**src/rtl/uart_hex_display_pkg.sv**
```systemverilog
// Shared constants, glyph table and ASCII helper for the UART hex display.
package uart_hex_display_pkg;

  localparam logic [7:0] ASCII_CR = 8'h0D;
  localparam logic [7:0] ASCII_BS = 8'h08;
  localparam logic [7:0] ASCII_0  = 8'h30;
  localparam logic [7:0] ASCII_9  = 8'h39;
  localparam logic [7:0] ASCII_UA = 8'h41;
  localparam logic [7:0] ASCII_UF = 8'h46;
  localparam logic [7:0] ASCII_LA = 8'h61;
  localparam logic [7:0] ASCII_LF = 8'h66;

  typedef enum logic {
    MODE_RAW   = 1'b0,
    MODE_ASCII = 1'b1
  } mode_e;

  // Active-high glyphs ordered {G,F,E,D,C,B,A}; 'b' and 'd' are lowercase.
  localparam logic [6:0] SEG_TABLE [16] = '{
    7'h3F, 7'h06, 7'h5B, 7'h4F, 7'h66, 7'h6D, 7'h7D, 7'h07,
    7'h7F, 7'h6F, 7'h77, 7'h7C, 7'h39, 7'h5E, 7'h79, 7'h71
  };

  // Returns {valid, nibble}; valid is 0 for any non-hex character.
  function automatic logic [4:0] ascii_to_nibble(input logic [7:0] c);
    logic [7:0] d;
    if (c >= ASCII_0 && c <= ASCII_9) begin
      d = c - ASCII_0;
      return {1'b1, d[3:0]};
    end
    if (c >= ASCII_UA && c <= ASCII_UF) begin
      d = c - ASCII_UA + 8'd10;
      return {1'b1, d[3:0]};
    end
    if (c >= ASCII_LA && c <= ASCII_LF) begin
      d = c - ASCII_LA + 8'd10;
      return {1'b1, d[3:0]};
    end
    return 5'b0;
  endfunction

endpackage

```
**src/rtl/uart_hex_display_hex_to_seg7.sv**
```systemverilog
// Registered single-digit hex to 7-segment decoder with blanking.
module hex_to_seg7
  import uart_hex_display_pkg::*;
#(
  parameter bit ACTIVE_LOW = 1'b1
) (
  input  logic       clk,
  input  logic       rst,
  input  logic [3:0] digit,
  input  logic       blank,
  output logic [6:0] seg
);

  localparam logic [6:0] SEG_OFF = ACTIVE_LOW ? 7'h7F : 7'h00;

  logic [6:0] glyph;
  logic [6:0] seg_p2;

  assign glyph = blank ? 7'h00 : SEG_TABLE[digit];

  // stage p2: registered segment drive
  always_ff @(posedge clk) begin
    if (rst) begin
      seg_p2 <= SEG_OFF;
    end else begin
      seg_p2 <= ACTIVE_LOW ? ~glyph : glyph;
    end
  end

  assign seg = seg_p2;

endmodule

```
**src/rtl/uart_hex_display.sv**
```systemverilog
// N-digit hex display fed by UART_RX bytes (raw or ASCII entry with CR/BS editing).
// Optional echo to UART_TX is compiled in with UART_HEX_DISPLAY_ECHO_EN.
module uart_hex_display
  import uart_hex_display_pkg::*;
#(
  parameter int NUM_DIGITS = 2,
  parameter bit ACTIVE_LOW = 1'b1
) (
  input  logic                            i_Clk,
  input  logic                            i_Rst,
  input  logic                            i_RX_DV,
  input  logic [7:0]                      i_RX_Byte,
  input  logic                            i_Mode,
  input  logic                            i_TX_Active,
  output logic                            o_TX_DV,
  output logic [7:0]                      o_TX_Byte,
  output logic                            o_Echo_Ovf,
  output logic [4*NUM_DIGITS-1:0]         o_Value,
  output logic [$clog2(NUM_DIGITS+1)-1:0] o_Count,
  output logic [7*NUM_DIGITS-1:0]         o_Segments
);

  localparam int VW = 4 * NUM_DIGITS;
  localparam int CW = $clog2(NUM_DIGITS + 1);

  function automatic logic [CW-1:0] sat_inc(input logic [CW-1:0] c, input int inc);
    int s;
    s = int'(c) + inc;
    if (s > NUM_DIGITS) s = NUM_DIGITS;
    return CW'(s);
  endfunction

  logic [VW-1:0] value_p1, value_nxt, byte_ext, nib_ext;
  logic [CW-1:0] count_p1, count_nxt;
  logic [4:0]    nib;
  logic          echo_acc;

  assign nib = ascii_to_nibble(i_RX_Byte);

  always_comb begin
    value_nxt = value_p1;
    count_nxt = count_p1;
    echo_acc  = 1'b0;
    byte_ext  = '0;
    nib_ext   = '0;
    byte_ext[7:0] = i_RX_Byte;
    nib_ext[3:0]  = nib[3:0];
    if (i_RX_DV) begin
      if (mode_e'(i_Mode) == MODE_RAW) begin
        value_nxt = (value_p1 << 8) | byte_ext;
        count_nxt = sat_inc(count_p1, 2);
      end else if (nib[4]) begin
        value_nxt = (value_p1 << 4) | nib_ext;
        count_nxt = sat_inc(count_p1, 1);
        echo_acc  = 1'b1;
      end else if (i_RX_Byte == ASCII_CR) begin
        value_nxt = '0;
        count_nxt = '0;
        echo_acc  = 1'b1;
      end else if (i_RX_Byte == ASCII_BS) begin
        echo_acc = 1'b1;
        if (count_p1 != '0) begin
          value_nxt = value_p1 >> 4;
          count_nxt = count_p1 - CW'(1);
        end
      end
    end
  end

  // stage p1: digit register and valid-digit count
  always_ff @(posedge i_Clk) begin
    if (i_Rst) begin
      value_p1 <= '0;
      count_p1 <= '0;
    end else begin
      value_p1 <= value_nxt;
      count_p1 <= count_nxt;
    end
  end

  assign o_Value = value_p1;
  assign o_Count = count_p1;

  for (genvar k = 0; k < NUM_DIGITS; k++) begin : g_digit
    hex_to_seg7 #(.ACTIVE_LOW(ACTIVE_LOW)) u_seg (
      .clk   (i_Clk),
      .rst   (i_Rst),
      .digit (value_p1[4*k +: 4]),
      .blank (int'(count_p1) <= k),
      .seg   (o_Segments[7*k +: 7])
    );
  end

`ifdef UART_HEX_DISPLAY_ECHO_EN
  logic       buf_full_p1;
  logic [7:0] buf_byte_p1;
  logic       tx_dv_p2;
  logic [7:0] tx_byte_p2;
  logic       ovf_p1;

  // stage p1 -> p2: one-entry echo buffer drained when the transmitter is idle
  always_ff @(posedge i_Clk) begin
    if (i_Rst) begin
      buf_full_p1 <= 1'b0;
      tx_dv_p2    <= 1'b0;
      tx_byte_p2  <= 8'h00;
      ovf_p1      <= 1'b0;
    end else begin
      tx_dv_p2 <= 1'b0;
      if (buf_full_p1 && !i_TX_Active) begin
        tx_dv_p2    <= 1'b1;
        tx_byte_p2  <= buf_byte_p1;
        buf_full_p1 <= 1'b0;
      end
      if (echo_acc) begin
        if (i_RX_Byte == ASCII_CR) ovf_p1 <= 1'b0;
        // A drop sets the flag after any CR clear, so set wins.
        if (buf_full_p1) begin
          ovf_p1 <= 1'b1;
        end else begin
          buf_full_p1 <= 1'b1;
          buf_byte_p1 <= i_RX_Byte;
        end
      end
    end
  end

  assign o_TX_DV    = tx_dv_p2;
  assign o_TX_Byte  = tx_byte_p2;
  assign o_Echo_Ovf = ovf_p1;
`else
  logic unused_echo;
  assign unused_echo = ^{i_TX_Active, echo_acc};
  assign o_TX_DV     = 1'b0;
  assign o_TX_Byte   = 8'h00;
  assign o_Echo_Ovf  = 1'b0;
`endif

endmodule

```
**config.mk**
```make
export PLATFORM = ihp-sg13g2
export DESIGN_NAME = uart_hex_display
export DESIGN_NICKNAME = d
export VERILOG_FILES = /design/src/rtl/uart_hex_display_pkg.sv /design/src/rtl/uart_hex_display_hex_to_seg7.sv /design/src/rtl/uart_hex_display.sv
export SDC_FILE = /design/constraint.sdc
export NUM_CORES = 1
export LEC_CHECK = 0
export BUFFER_PORTS_ARGS = -buffer_cell sg13g2_buf_2
export CORE_MARGIN = 24
export CORE_UTILIZATION = 58
export DETAILED_ROUTE_END_ITERATION = 8
export GPL_TIMING_DRIVEN = 0
export PLACE_DENSITY = 0.91
export REMOVE_ABC_BUFFERS = 1
export SYNTH_ARGS = -nofsm -noshare
export SYNTH_HDL_FRONTEND = slang
export SYNTH_SLANG_ARGS = --single-unit
```
**constraint.sdc**
```tcl
create_clock -name i_Clk -period 3.2 [get_ports i_Clk]
set_clock_uncertainty 0.15 [all_clocks]
set_input_delay 0.32 -clock i_Clk [delete_from_list [all_inputs] [get_ports i_Clk]]
set_output_delay 0.32 -clock i_Clk [all_outputs]
set_load 0.02 [all_outputs]
```
# == Yosys cells after proc, flatten, opt, wreduce, memory -nomap -nowiden ==
# Memory sizes are Yosys's and may differ from the RTL's.
# Index checks and enable logic that the tools add are counted.
# totals
regBits,24
mem_bits_ro,224
out_inout_bits,34
elab_cells,70
n_memories,2
# mem_list
memory,depth,width,read_ports,rd_clocked_by_memory_dff,wr,line,rtl
(name not given),16,7,1,0,0,uart_hex_display_hex_to_seg7.sv:19,assign glyph = blank ? 7'h00 : SEG_TABLE[digit];
(name not given),16,7,1,0,0,uart_hex_display_hex_to_seg7.sv:19,
# classes
add_sub_neg,8
order_cmp,12
n_eq_ne,4
muxes,30
bitwise_logic,5
reduce_logical,5
# ops
operator,count
7-bit 2-to-1 mux,6
8-bit 2-to-1 mux,5
5-bit 2-to-1 mux,6
8-bit by 4-bit == test with 1-bit output (second input constant),2
8-bit by 7-bit greater-or-equal comparator with 1-bit output (second input constant),2
8-bit by 7-bit less-or-equal comparator with 1-bit output (second input constant),2
2-bit 2-to-1 mux,7
7-bit inverter,2
4-bit by 1-bit subtractor with 4-bit output (second input constant),3
5-bit greater-or-equal comparator (second input constant),2
4-bit inverter with 5-bit output,2
4-bit adder (second input constant),2
8-bit by 6-bit greater-or-equal comparator with 1-bit output (second input constant),1
8-bit by 6-bit less-or-equal comparator with 1-bit output (second input constant),1
4-bit by 1-bit != test with 1-bit output (second input constant),2
8-bit by 4-bit OR with 8-bit output,1
3-bit by 2-bit > comparator with 1-bit output (second input constant),2
1-bit 2-to-1 mux,6
2-bit by 1-bit less-or-equal comparator with 1-bit output (second input constant),2
2-bit by 1-bit adder with 3-bit output (second input constant),1
2-bit by 2-bit adder with 3-bit output (second input constant),1
1-bit logical AND,3
3-bit AND reduction,1
2-bit nonzero test,1
2-bit by 1-bit subtractor with 2-bit output (second input constant),1

# == Logic depth before layout (Yosys ltp) ==
# Gate-level depths: netlist (run 1).
# depth
depth_word,12
mapped_depth,9

# == Modules after synthesis ==
# From an unflattened synthesis (run 1), not the netlist that was laid out.
# unflattened
hier_cells,208
area_unflattened_um2,3095.3
# by_module_without_submodules
module,n_inst,cells_each,area_each_um2,seq_area_each_um2
uart_hex_display,1,109,1460.6,489.9
hex_to_seg7 at g_digit[1].u_seg,1,51,829.2,342.9
hex_to_seg7 at g_digit[0].u_seg,1,48,805.6,342.9

# == Least setup slack after synthesis (run 1) ==
# No wires, ideal clock.
# synth_timing
kind,in2reg
startpoint,in i_RX_Byte[2]
endpoint,"reg count_p1[0], in the netlist o_Count[0]"
arrival_time_ns,1.300
required_time_ns,2.925
slack_ns,1.626
path_stages,8
path_buffers,2
path_cell_list,buf_8 o21ai_1 nand4_1 nand3_1 buf_4 o21ai_1 or4_1 a21oi_2
# synth_via
elab_chain_len,10
word_cells_on_any_way,28
# synth_rtl
element,line,rtl
from (decl),uart_hex_display.sv:12,"input logic [7:0] i_RX_Byte,"
8-bit by 7-bit greater-or-equal comparator with 1-bit output / 8-bit by 7-bit less-or-equal comparator with 1-bit output (equally long branches),uart_hex_display_pkg.sv:35,if (c >= ASCII_LA && c <= ASCII_LF) begin
1-bit logical AND,uart_hex_display_pkg.sv:35,
1-bit 2-to-1 mux (2 in series),uart_hex_display_pkg.sv:35,
1-bit 2-to-1 mux,uart_hex_display_pkg.sv:31,if (c >= ASCII_UA && c <= ASCII_UF) begin
5-bit 2-to-1 mux,uart_hex_display_pkg.sv:39,return 5'b0;
5-bit 2-to-1 mux,uart_hex_display_pkg.sv:35,
5-bit 2-to-1 mux,uart_hex_display_pkg.sv:31,
4-bit by 1-bit != test with 1-bit output (no source line) / 2-bit 2-to-1 mux (equally long branches),-,
3-bit AND reduction (no source line) / 2-bit 2-to-1 mux (equally long branches),-,
to (signal assigned),uart_hex_display.sv:77,count_p1 <= count_nxt;
to (decl),uart_hex_display.sv:34,"logic [CW-1:0] count_p1, count_nxt;"
# Parallel ways exist; a longest one is shown, timed or not. The select of a mux whose other input is x is not followed.
# A chain may end at the register's enable or synchronous reset.

# == Final worst setup path (run 1) ==
# layout_timing
startpoint,in i_RX_Byte[1]
endpoint,"reg count_p1[0], in the netlist o_Count[0]"
# Same word-level chain as after synthesis.

==> impl_metrics.json, run 1 <==
{
  "tritoncts": "built",
  "gr-usage-metal3_pct": 8.43,
  "synth.distinct_cells": 32,
  "post_synth.cell_area_avg_um2": 13.7,
  "comb_power_share_pct": 16.4,
  "vias": 1629,
  "top_usage_layer": "Metal2",
  "power.clock.fraction_pct": 18.2,
  "synthDominantAreaCellType": "dfrbpq_1",
  "timing.critical_path.from": "i_RX_Byte[1]",
  "rows": 18,
  "floorplan.die.height_um": 120,
  "metal3_routed_wirelength_mm": 2.40,
  "synth.ff_latch_count": 24,
  "worst_setup_path_category": "primary input to flop",
  "leakage_power_of_the_design_nw": 97.3,
  "yosys_warnings": 1,
  "worstSetupEndpointType": "flop",
  "clock.fmax_ghz": 0.546,
  "max_slew.worst_pin.slew_ns": 0.297,
  "setup_total_negative_slack_ns": 0,
  "timing.reg2reg.setup_slack_ns": 1.69,
  "worst_slew_margin_relative_to_its_limit_pct": 88.1,
  "detailed_place_hpwl_mm": 4.91,
  "post_synth_main_area_contributors": "dfrbpq_1 (40%), a21oi_1 (7.9%), o21ai_1 (7.0%)",
  "floorplan.die_area_um2": 14300,
  "p_sw_share_pct": 20.5,
  "critical_path_peak_fanout": 8,
  "route.detailed.wl_per_inst_um": 20.9,
  "grt_first_pass_wirelength_mm": 9.51,
  "ctsRootBufferMaster": "buf_4",
  "max_stage_delay_ns": 0.30,
  "grt_util_metal2_pct": 16.1,
  "drcViolationCount": 0,
  "areaGrowthSynthToFinish_pct": 17.3,
  "starting_density_of_the_core_pct": 61.0,
  "portBuffers": 35,
  "worstPathRequired_ns": 3.12,
  "mapped_cells": 217,
  "synthFlopType": "dfrbpq_1",
  "final.period_utilization_pct": 57.2,
  "grt_max_degree": 9,
  "critPathLaunchType": "primary input",
  "netlist_top_cells_count": "a21oi_1 (26), dfrbpq_1 (24), o21ai_1 (23)",
  "grt_setup_unrepaired": "no",
  "min_delay_worst_type": "flop to flop",
  "grt_remaining_overflow": 0,
  "num-nets-final": 299,
  "antenna_cells": 0,
  "routedLengthmetal2_mm": 3.19,
  "first_global_vias": 1560,
  "max_fanout_violation_count": 0,
  "path_cells": "buf_2 > buf_1 > o21ai_1 > nand4_1 > nand3_1 > o21ai_1 > buf_1 > or4_1 > a21oi_2",
  "clk_pin_slew_worst_setup_hold_paths_ns": 0.04,
  "route.detailed.vias_per_inst": 5.74,
  "synth-seq-area-share_pct": 39.6,
  "grt.metal4_usage_pct": 0.0333,
  "power.ir.vdd_worst_mv": 1.58,
  "timing.final.max_slew_violations": 0,
  "max-cap-violations": 0,
  "cts-buffers-inserted": 5,
  "register_area_um2": 1180,
  "num-fill-cells": 267,
  "grt_util_all_layers_pct": 5.91,
  "seqPwrFrac_pct": 65.4,
  "post_synth_instance_area_um2": 2970,
  "drt.antenna.violating_nets": 0,
  "detailedRoute.firstIterationViolations": 169,
  "floorplan.die.width_um": 120,
  "firstDrtPassIters": 4,
  "final_wirelength_mm": 5.94,
  "p_int_w": 0.000501,
  "slowest_stage": "nand4_1",
  "power_density_nw_per_um2": 181,
  "setup_viol": 0,
  "multi_input_comb_area_um2": 1470,
  "post-route-min-period_ns": 1.83,
  "clock_latency_on_the_worst_skew_pair_ns": 0.19,
  "utilization_pct": 71.6,
  "run_status": "finished clean",
  "startpoint_of_the_most_critical_register_to_register_path": "o_Count[1]",
  "globalplace.congestion": 0.500,
  "num_ports": 47,
  "clock_path_buffers": 2,
  "tapCellCount": 0,
  "hold_viol": 0,
  "synthDominantCellAreaShare_pct": 39.6,
  "post-cts-setup-buffer-count": 0,
  "p_switching_w": 0.000130,
  "drive_above_1_share_pct": 15.8,
  "clock_tree.htree_level_count": 2,
  "synthMostInstantiatedCell": "a21oi_1",
  "fp.coreArea_um2": 4870,
  "hold_start": "o_Value[4]",
  "critPathArrivalTime_ns": 1.75,
  "route.metal4.wl_um": 311,
  "grt_antenna_before_repair": 0,
  "post_cts_hold_buffer_count": 0,
  "cts-resized-gates": 0,
  "clkSinkCount": 24
}
[state kept, by name, summed over array words and instances (netlist names)]
register	count
g_digit.u_seg.seg	14
o_Value	8
o_Count	2
[per-stage QoR]
step	hold WS, ns	instances	worst slack (ns)	power (W)	cell area [um^2]
after global routing	0.182	284	1.29	0.000664	3490
after global placement	0.199	259	1.15	0.000510	3270
final	0.163	284	1.37	0.000631	3490
after CTS	0.164	284	1.39	0.000635	3490
after floorplan	0.220	224	1.52	0.000477	2950
after detailed placement	0.152	279	1.20	0.000519	3410
[cells by family after synthesis]
logic type	count (synthesis)	synth area share, %
AO/OA/AOI/OAI	58	19.0
buffers and inverters	35	10.3
flip-flops	24	39.6
other	2	0.489
XOR/XNOR	3	1.47
AND/OR/NAND/NOR	91	26.7
multiplexers	4	2.44
[path summary, 6_finish.rpt]
kind	to	depth (start not counted)
hold / removal	o_Value[4]	2
hold reg to reg	o_Value[4]	2
setup reg to reg	o_Count[0]	7
setup / recovery	o_Count[0]	9
[final cells by class]
cell class,instances,share of cell area [%]
multi-input combinational,156,42.3
sequential,24,33.7
timing repair buffer,55,13.3
tie,34,7.08
clock buffer,5,2.08
inverter,10,1.56
[worst max-delay path, delay by kind of cell]
kind | cells | cell delay, ns
compound gates | 3 | 0.30
buf+inv | 3 | 0.36
simple gates | 3 | 0.78
[cell usage in the layout (no fill, tap or decap), types with 3 or more instances in the layout]
master,instances
nor3_1,9
xnor2_1,3
a21o_1,4
a21oi_1,26
nand2_1,21
and2_1,4
buf_2,35
nor2b_1,4
nor2_1,21
o21ai_1,23
dfrbpq_1,24
nand2b_1,4
mux2_1,4
buf_1,20
inv_1,10
or3_2,3
nand4_1,4
tiehi,24
buf_4,5
tielo,10
nand3_1,13
or2_1,3
[power groups by stage]
| stage | Clock (W) | Combinational, W | Sequential (W) |
|---|---|---|---|
| after global routing | 0.000136 | 0.000115 | 0.000413 |
| after detailed placement | 0 | 0.000102 | 0.000417 |
| after floorplan | 0 | 0.0000461 | 0.000431 |
| after global placement | 0 | 0.0000873 | 0.000423 |
| after CTS | 0.000120 | 0.000103 | 0.000412 |
| final | 0.000115 | 0.000103 | 0.000413 |
[layer usage]
metal | share of wire [%] | vias to the layer above
Metal2 | 54 | 699
Metal4 | 5.2 | 5
Metal5 | 0.67 | -
Metal1 | - | 854
Metal3 | 40 | 71
(Power assumes the default switching activity.)
==> run 2: changes to the inputs <==
--- a/config.mk
+++ b/config.mk
@@ -7,10 +7,10 @@
 export LEC_CHECK = 0
 export BUFFER_PORTS_ARGS = -buffer_cell sg13g2_buf_2
 export CORE_MARGIN = 24
-export CORE_UTILIZATION = 58
+export CORE_UTILIZATION = 54
 export DETAILED_ROUTE_END_ITERATION = 8
 export GPL_TIMING_DRIVEN = 0
-export PLACE_DENSITY = 0.91
+export PLACE_DENSITY = 0.85
 export REMOVE_ABC_BUFFERS = 1
 export SYNTH_ARGS = -nofsm -noshare
 export SYNTH_HDL_FRONTEND = slang
==> constraint.sdc (replaced) <==
create_clock -name i_Clk -period 1.8 [get_ports i_Clk]
set_clock_uncertainty 0.15 [all_clocks]
set_input_delay 0.18 -clock i_Clk [delete_from_list [all_inputs] [get_ports i_Clk]]
set_output_delay 0.18 -clock i_Clk [all_outputs]
set_load 0.02 [all_outputs]
==> impl_metrics.json, run 2 (synthesized netlist as in run 1, its figures left out) <==
{
  "route.detailed.vias_per_inst": 5.71,
  "tapCellCount": 0,
  "power.clock.fraction_pct": 18.6,
  "floorplan.die_area_um2": 14900,
  "hold_viol": 0,
  "detailed_place_hpwl_mm": 5.08,
  "grt_remaining_overflow": 0,
  "num_ports": 47,
  "hold_slack_ns": 0.0806,
  "globalplace.congestion": 0.549,
  "grt_first_pass_wirelength_mm": 9.76,
  "worst_setup_path_category": "primary input to flop",
  "grt_antenna_before_repair": 0,
  "clock_tree.htree_level_count": 2,
  "floorplan.die.height_um": 122,
  "grt_util_all_layers_pct": 5.93,
  "drt.antenna.violating_nets": 0,
  "drcViolationCount": 0,
  "placedCellCount": 280,
  "hold_depth": 3,
  "critPathLaunchType": "primary input",
  "hold_path_end": "o_Value[5]",
  "run_status": "finished clean",
  "grt_setup_unrepaired": "no",
  "cts-buffers-inserted": 5,
  "post_layout_nonfiller_instances": 285,
  "portBuffers": 35,
  "worst_r2r_endpoint": "o_Count[0]",
  "place_worst_setup_slack_ns": 0.0216,
  "power_density_nw_per_um2": 323,
  "clock_latency_on_the_worst_skew_pair_ns": 0.19,
  "drive_above_1_share_pct": 15.8,
  "seqPwrFrac_pct": 65.0,
  "starting_density_of_the_core_pct": 59.1,
  "post_cts_hold_buffer_count": 0,
  "power.ir.vdd_worst_mv": 6.00,
  "worstSetupEndpointType": "flop",
  "worst_slew_margin_relative_to_its_limit_pct": 88.3,
  "min_delay_worst_type": "primary input to flop",
  "rr_worst_depth": 7,
  "timing.reg2reg.setup_slack_ns": 0.30,
  "final.setup.worst_slack_ns": 0.218,
  "critical_path_peak_fanout": 8,
  "areaGrowthSynthToFinish_pct": 17.6,
  "grt_max_degree": 9,
  "fp.coreArea_um2": 5030,
  "max_slew.worst_pin.slew_ns": 0.292,
  "hold_start": "i_RX_DV",
  "p_int_w": 0.000891,
  "detailedRoute.firstIterationViolations": 122,
  "largest_reg_flops": 14,
  "ctsRootBufferMaster": "buf_4",
  "clock_path_buffers": 2,
  "leakage_power_of_the_design_nw": 108,
  "commonest_non_fill_non_tap_cell_in_the_layout": "buf_2",
  "setup_viol": 0,
  "post-route-min-period_ns": 1.58,
  "p_switching_w": 0.000237,
  "post-cts-setup-buffer-count": 0,
  "clk_pin_slew_worst_setup_hold_paths_ns": 0.04,
  "vias": 1626,
  "startpoint_of_the_most_critical_register_to_register_path": "o_Count[1]",
  "floorplan.die.width_um": 122,
  "rows": 18,
  "max_fanout_violation_count": 0,
  "tritoncts": "built",
  "cts-resized-gates": 0,
  "critPathArrivalTime_ns": 1.51,
  "worstPathRequired_ns": 1.72,
  "max-cap-violations": 0,
  "clkSinkCount": 24,
  "comb_power_share_pct": 16.4,
  "num-nets-final": 300,
  "antenna_cells": 0,
  "final_wirelength_mm": 6.24,
  "mostFrequentLayoutCells": "buf_2 (35), a21oi_1 (26), dfrbpq_1 (24), tiehi (24), o21ai_1 (23)",
  "final.period_utilization_pct": 87.9,
  "firstDrtPassIters": 4,
  "p_sw_share_pct": 21.0,
  "route.detailed.wl_per_inst_um": 21.9,
  "clock.fmax_ghz": 0.632,
  "timing.final.max_slew_violations": 0,
  "first_global_vias": 1542,
  "num-fill-cells": 275
}
## run 2: cell types whose count changed in the layout (fill, tap and decap cells not counted)
cell	previous run	this run
buf_1	20	21
## run 2: area by class of cell
| cell class | instances | area (um^2) | area share [%] |
|---|---|---|---|
| Timing Repair Buffer | 56 | 470 | 13.5 |
| Clock buffer | 5 | 72.6 | 2.08 |
| Tie cell | 34 | 247 | 7.06 |
| Multi-Input combinational cell | 156 | 1470 | 42.2 |
| Inverter | 10 | 54.4 | 1.56 |
| Sequential cell | 24 | 1180 | 33.7 |
## run 2: metal layers
metal	share of wire, %	GRT usage, %	up-vias	routed length, um
Metal5	0.18	0	-	11
Metal4	4.7	0	2	291
Metal3	40	8.30	58	2520
Metal2	55	16.4	710	3410
Metal1	-	-	856	-
## run 2: critical path: stages
cell and delay [ns]:
buf_2 0.08, buf_1 0.14, or3_2 0.20, nand4_1 0.07, nand3_1 0.25, o21ai_1 0.20
buf_1 0.20, or4_1 0.15, a21oi_2 0.05
## run 2: power by group through the flow
stage	registers (W)	logic (W)	clock network, W
finish	0.000733	0.000185	0.000210
CTS	0.000733	0.000184	0.000216
floorplan	0.000767	0.0000819	0
global route	0.000734	0.000206	0.000236
global placement	0.000752	0.000156	0
detailed placement	0.000741	0.000183	0
## run 2: stage by stage
step / TNS [ns] / util [%] / area, um^2 / power, W
after detailed placement: 0 / 68.0 / 3420 / 0.000923
after floorplan: 0 / - / 2950 / 0.000849
after global placement: -0.692 / 65.0 / 3270 / 0.000908
after global routing: 0 / 69.4 / 3490 / 0.00118
after CTS: 0 / 69.4 / 3490 / 0.00113
final: 0 / 69.4 / 3490 / 0.00113
## run 2: worst max path at each step
stage / from / end / depth (start not counted)
floorplan: i_RX_Byte[2] / o_Value[3] / 6
global placement: i_RX_Byte[2] / o_Value[3] / 7
detailed placement: i_RX_Byte[2] / o_Count[0] / 9
CTS: i_RX_Byte[2] / o_Count[0] / 9
global route: i_RX_Byte[0] / o_Value[4] / 9
finish: i_RX_Byte[2] / o_Count[0] / 9
==> run 3: changes to the inputs <==
--- a/config.mk
+++ b/config.mk
@@ -7,10 +7,10 @@
 export LEC_CHECK = 0
 export BUFFER_PORTS_ARGS = -buffer_cell sg13g2_buf_2
 export CORE_MARGIN = 24
-export CORE_UTILIZATION = 54
+export CORE_UTILIZATION = 49
 export DETAILED_ROUTE_END_ITERATION = 8
 export GPL_TIMING_DRIVEN = 0
-export PLACE_DENSITY = 0.85
+export PLACE_DENSITY = 0.82
 export REMOVE_ABC_BUFFERS = 1
 export SYNTH_ARGS = -nofsm -noshare
 export SYNTH_HDL_FRONTEND = slang
==> constraint.sdc (replaced) <==
create_clock -name i_Clk -period 1.3 [get_ports i_Clk]
set_clock_uncertainty 0.15 [all_clocks]
set_input_delay 0.13 -clock i_Clk [delete_from_list [all_inputs] [get_ports i_Clk]]
set_output_delay 0.13 -clock i_Clk [all_outputs]
set_load 0.02 [all_outputs]
==> impl_metrics.json, run 3 (synthesized netlist as in run 1, its figures left out) <==
{
  "post-route-min-period_ns": 1.28,
  "worstPathRequired_ns": 1.22,
  "floorplan.die.width_um": 126,
  "num-nets-final": 308,
  "globalplace.congestion": 0.543,
  "floorplan.die.height_um": 126,
  "num_ports": 47,
  "worstSetupEndpointType": "flop",
  "timing.final.max_slew_violations": 0,
  "grt_antenna_before_repair": 0,
  "grt_max_degree": 9,
  "clock_path_buffers": 2,
  "critical_path_peak_fanout": 8,
  "routed.top_layer": "Metal4",
  "max_stage_delay_ns": 0.20,
  "setup_total_negative_slack_ns": 0,
  "largest_reg_flops": 14,
  "timing.reg2reg.setup_slack_ns": 0.04,
  "final.period_utilization_pct": 98.2,
  "setup_viol": 0,
  "min_delay_worst_type": "primary input to flop",
  "drive_above_1_share_pct": 18.8,
  "clock_latency_on_the_worst_skew_pair_ns": 0.19,
  "route.detailed.vias_per_inst": 5.89,
  "firstDrtPassIters": 4,
  "mostFrequentLayoutCells": "buf_2 (37), a21oi_1 (25), tiehi (24)",
  "commonest_non_fill_non_tap_cell_in_the_layout": "buf_2",
  "final_design_area_no_fill_um2": 3600,
  "run_status": "finished clean",
  "critPathArrivalTime_ns": 1.20,
  "floorplan.die_area_um2": 15800,
  "starting_density_of_the_core_pct": 53.2,
  "ctsRootBufferMaster": "buf_4",
  "worst_path_most_repeated_cell": "buf_4",
  "detailed_place_hpwl_mm": 4.99,
  "detailedRoute.firstIterationViolations": 133,
  "drt.antenna.violating_nets": 0,
  "hold_viol": 0,
  "cts-buffers-inserted": 5,
  "areaGrowthSynthToFinish_pct": 21.1,
  "antenna_cells": 0,
  "path_cells": "buf_2 > buf_4 > or3_2 > nand4_1 > nand3_1 > o21ai_1 > buf_4 > or4_1 > a21oi_2",
  "power.ir.vdd_worst_mv": 3.68,
  "grt_util_all_layers_pct": 5.54,
  "metal3_routed_wirelength_mm": 2.79,
  "fp.coreArea_um2": 5580,
  "placed_instance_area_um2": 3420,
  "hold_slack_ns": 0.0405,
  "clock_tree.htree_level_count": 2,
  "final_wirelength_mm": 6.47,
  "grt_remaining_overflow": 0,
  "worst_slew_margin_relative_to_its_limit_pct": 90.0,
  "clk_pin_slew_worst_setup_hold_paths_ns": 0.04,
  "worst_setup_path_category": "primary input to flop",
  "vias": 1727,
  "multi_input_comb_area_um2": 1480,
  "grt_first_pass_wirelength_mm": 9.96,
  "critPathLaunchType": "primary input",
  "portBuffers": 35,
  "route.metal4.wl_um": 492,
  "tapCellCount": 0,
  "max_slew.worst_pin.slew_ns": 0.252,
  "max-cap-violations": 0,
  "register_area_um2": 1180,
  "leakage_power_of_the_design_nw": 136,
  "num-fill-cells": 323,
  "rows": 19,
  "route.detailed.wl_per_inst_um": 22.1,
  "max_fanout_violation_count": 0,
  "slowest_stage": "or4_1",
  "clock.fmax_ghz": 0.784,
  "routedLengthmetal2_mm": 3.19,
  "power_density_nw_per_um2": 438,
  "drcViolationCount": 0,
  "first_global_vias": 1586,
  "clkSinkCount": 24,
  "post_cts_hold_buffer_count": 0,
  "tritoncts": "built"
}
run 3: changes by cell type in the layout (fill, tap and decap cells not counted), sizes merged:
| cell | previous run | this run |
|---|---|---|
| buf | 61 | 69 |
run 3: timing repair:
action	4_1_cts	5_1_grt
endpoints found under the setup margin	10	9
setup buffers	4	4
hold endpoints to repair	0	0
pin swaps	2	6
gates cloned	0	0
gates resized for setup	9	5
run 3: per-stage QoR:
step	total power (W)	cells	worst slack (ns)	utilization, %
after global placement	0.00126	259	-0.588	58.5
after floorplan	0.00117	224	-0.185	-
final	0.00158	293	0.0238	64.4
after CTS	0.00157	289	0.00922	63.5
after global routing	0.00164	293	-0.0171	64.4
after detailed placement	0.00128	280	-0.583	61.2
run 3: path summary, 6_finish.rpt:
path / cells after the start / to / from
max: 9 / o_Count[0] / i_RX_Byte[2]
min: 3 / o_Value[4] / i_RX_DV
min reg2reg: 2 / o_Value[7] / o_Value[7]
max reg2reg: 7 / o_Count[0] / o_Count[1]
run 3: cell type report:
cell class              instances  share of cell area (%)
multi-input cells             156                    41.2
flip-flops and latches         24                    32.8
repair buffers                 64                    15.6
tie cells                      34                    6.86
clock buffers                   5                    2.02
inverters                      10                    1.51
run 3: routing by layer:
metal | global-route usage [%] | up-vias
Metal1 | - | 877
Metal2 | 14.4 | 756
Metal3 | 8.25 | 94
Metal4 | 0.235 | 0
Metal5 | 0 | -
run 3: power by group:
group | switching (W) | internal [W]
Combinational | 0.000175 | 0.0000990
Clock | 0.000146 | 0.000142
Sequential | 0.00000983 | 0.00100
run 3: worst max-delay path: cells and delay by family:
family,cells,cell delay (ns)
buffers and inverters,3,0.30
AOI/OAI and AO/OA,2,0.17
and+or+nand+nor,4,0.59
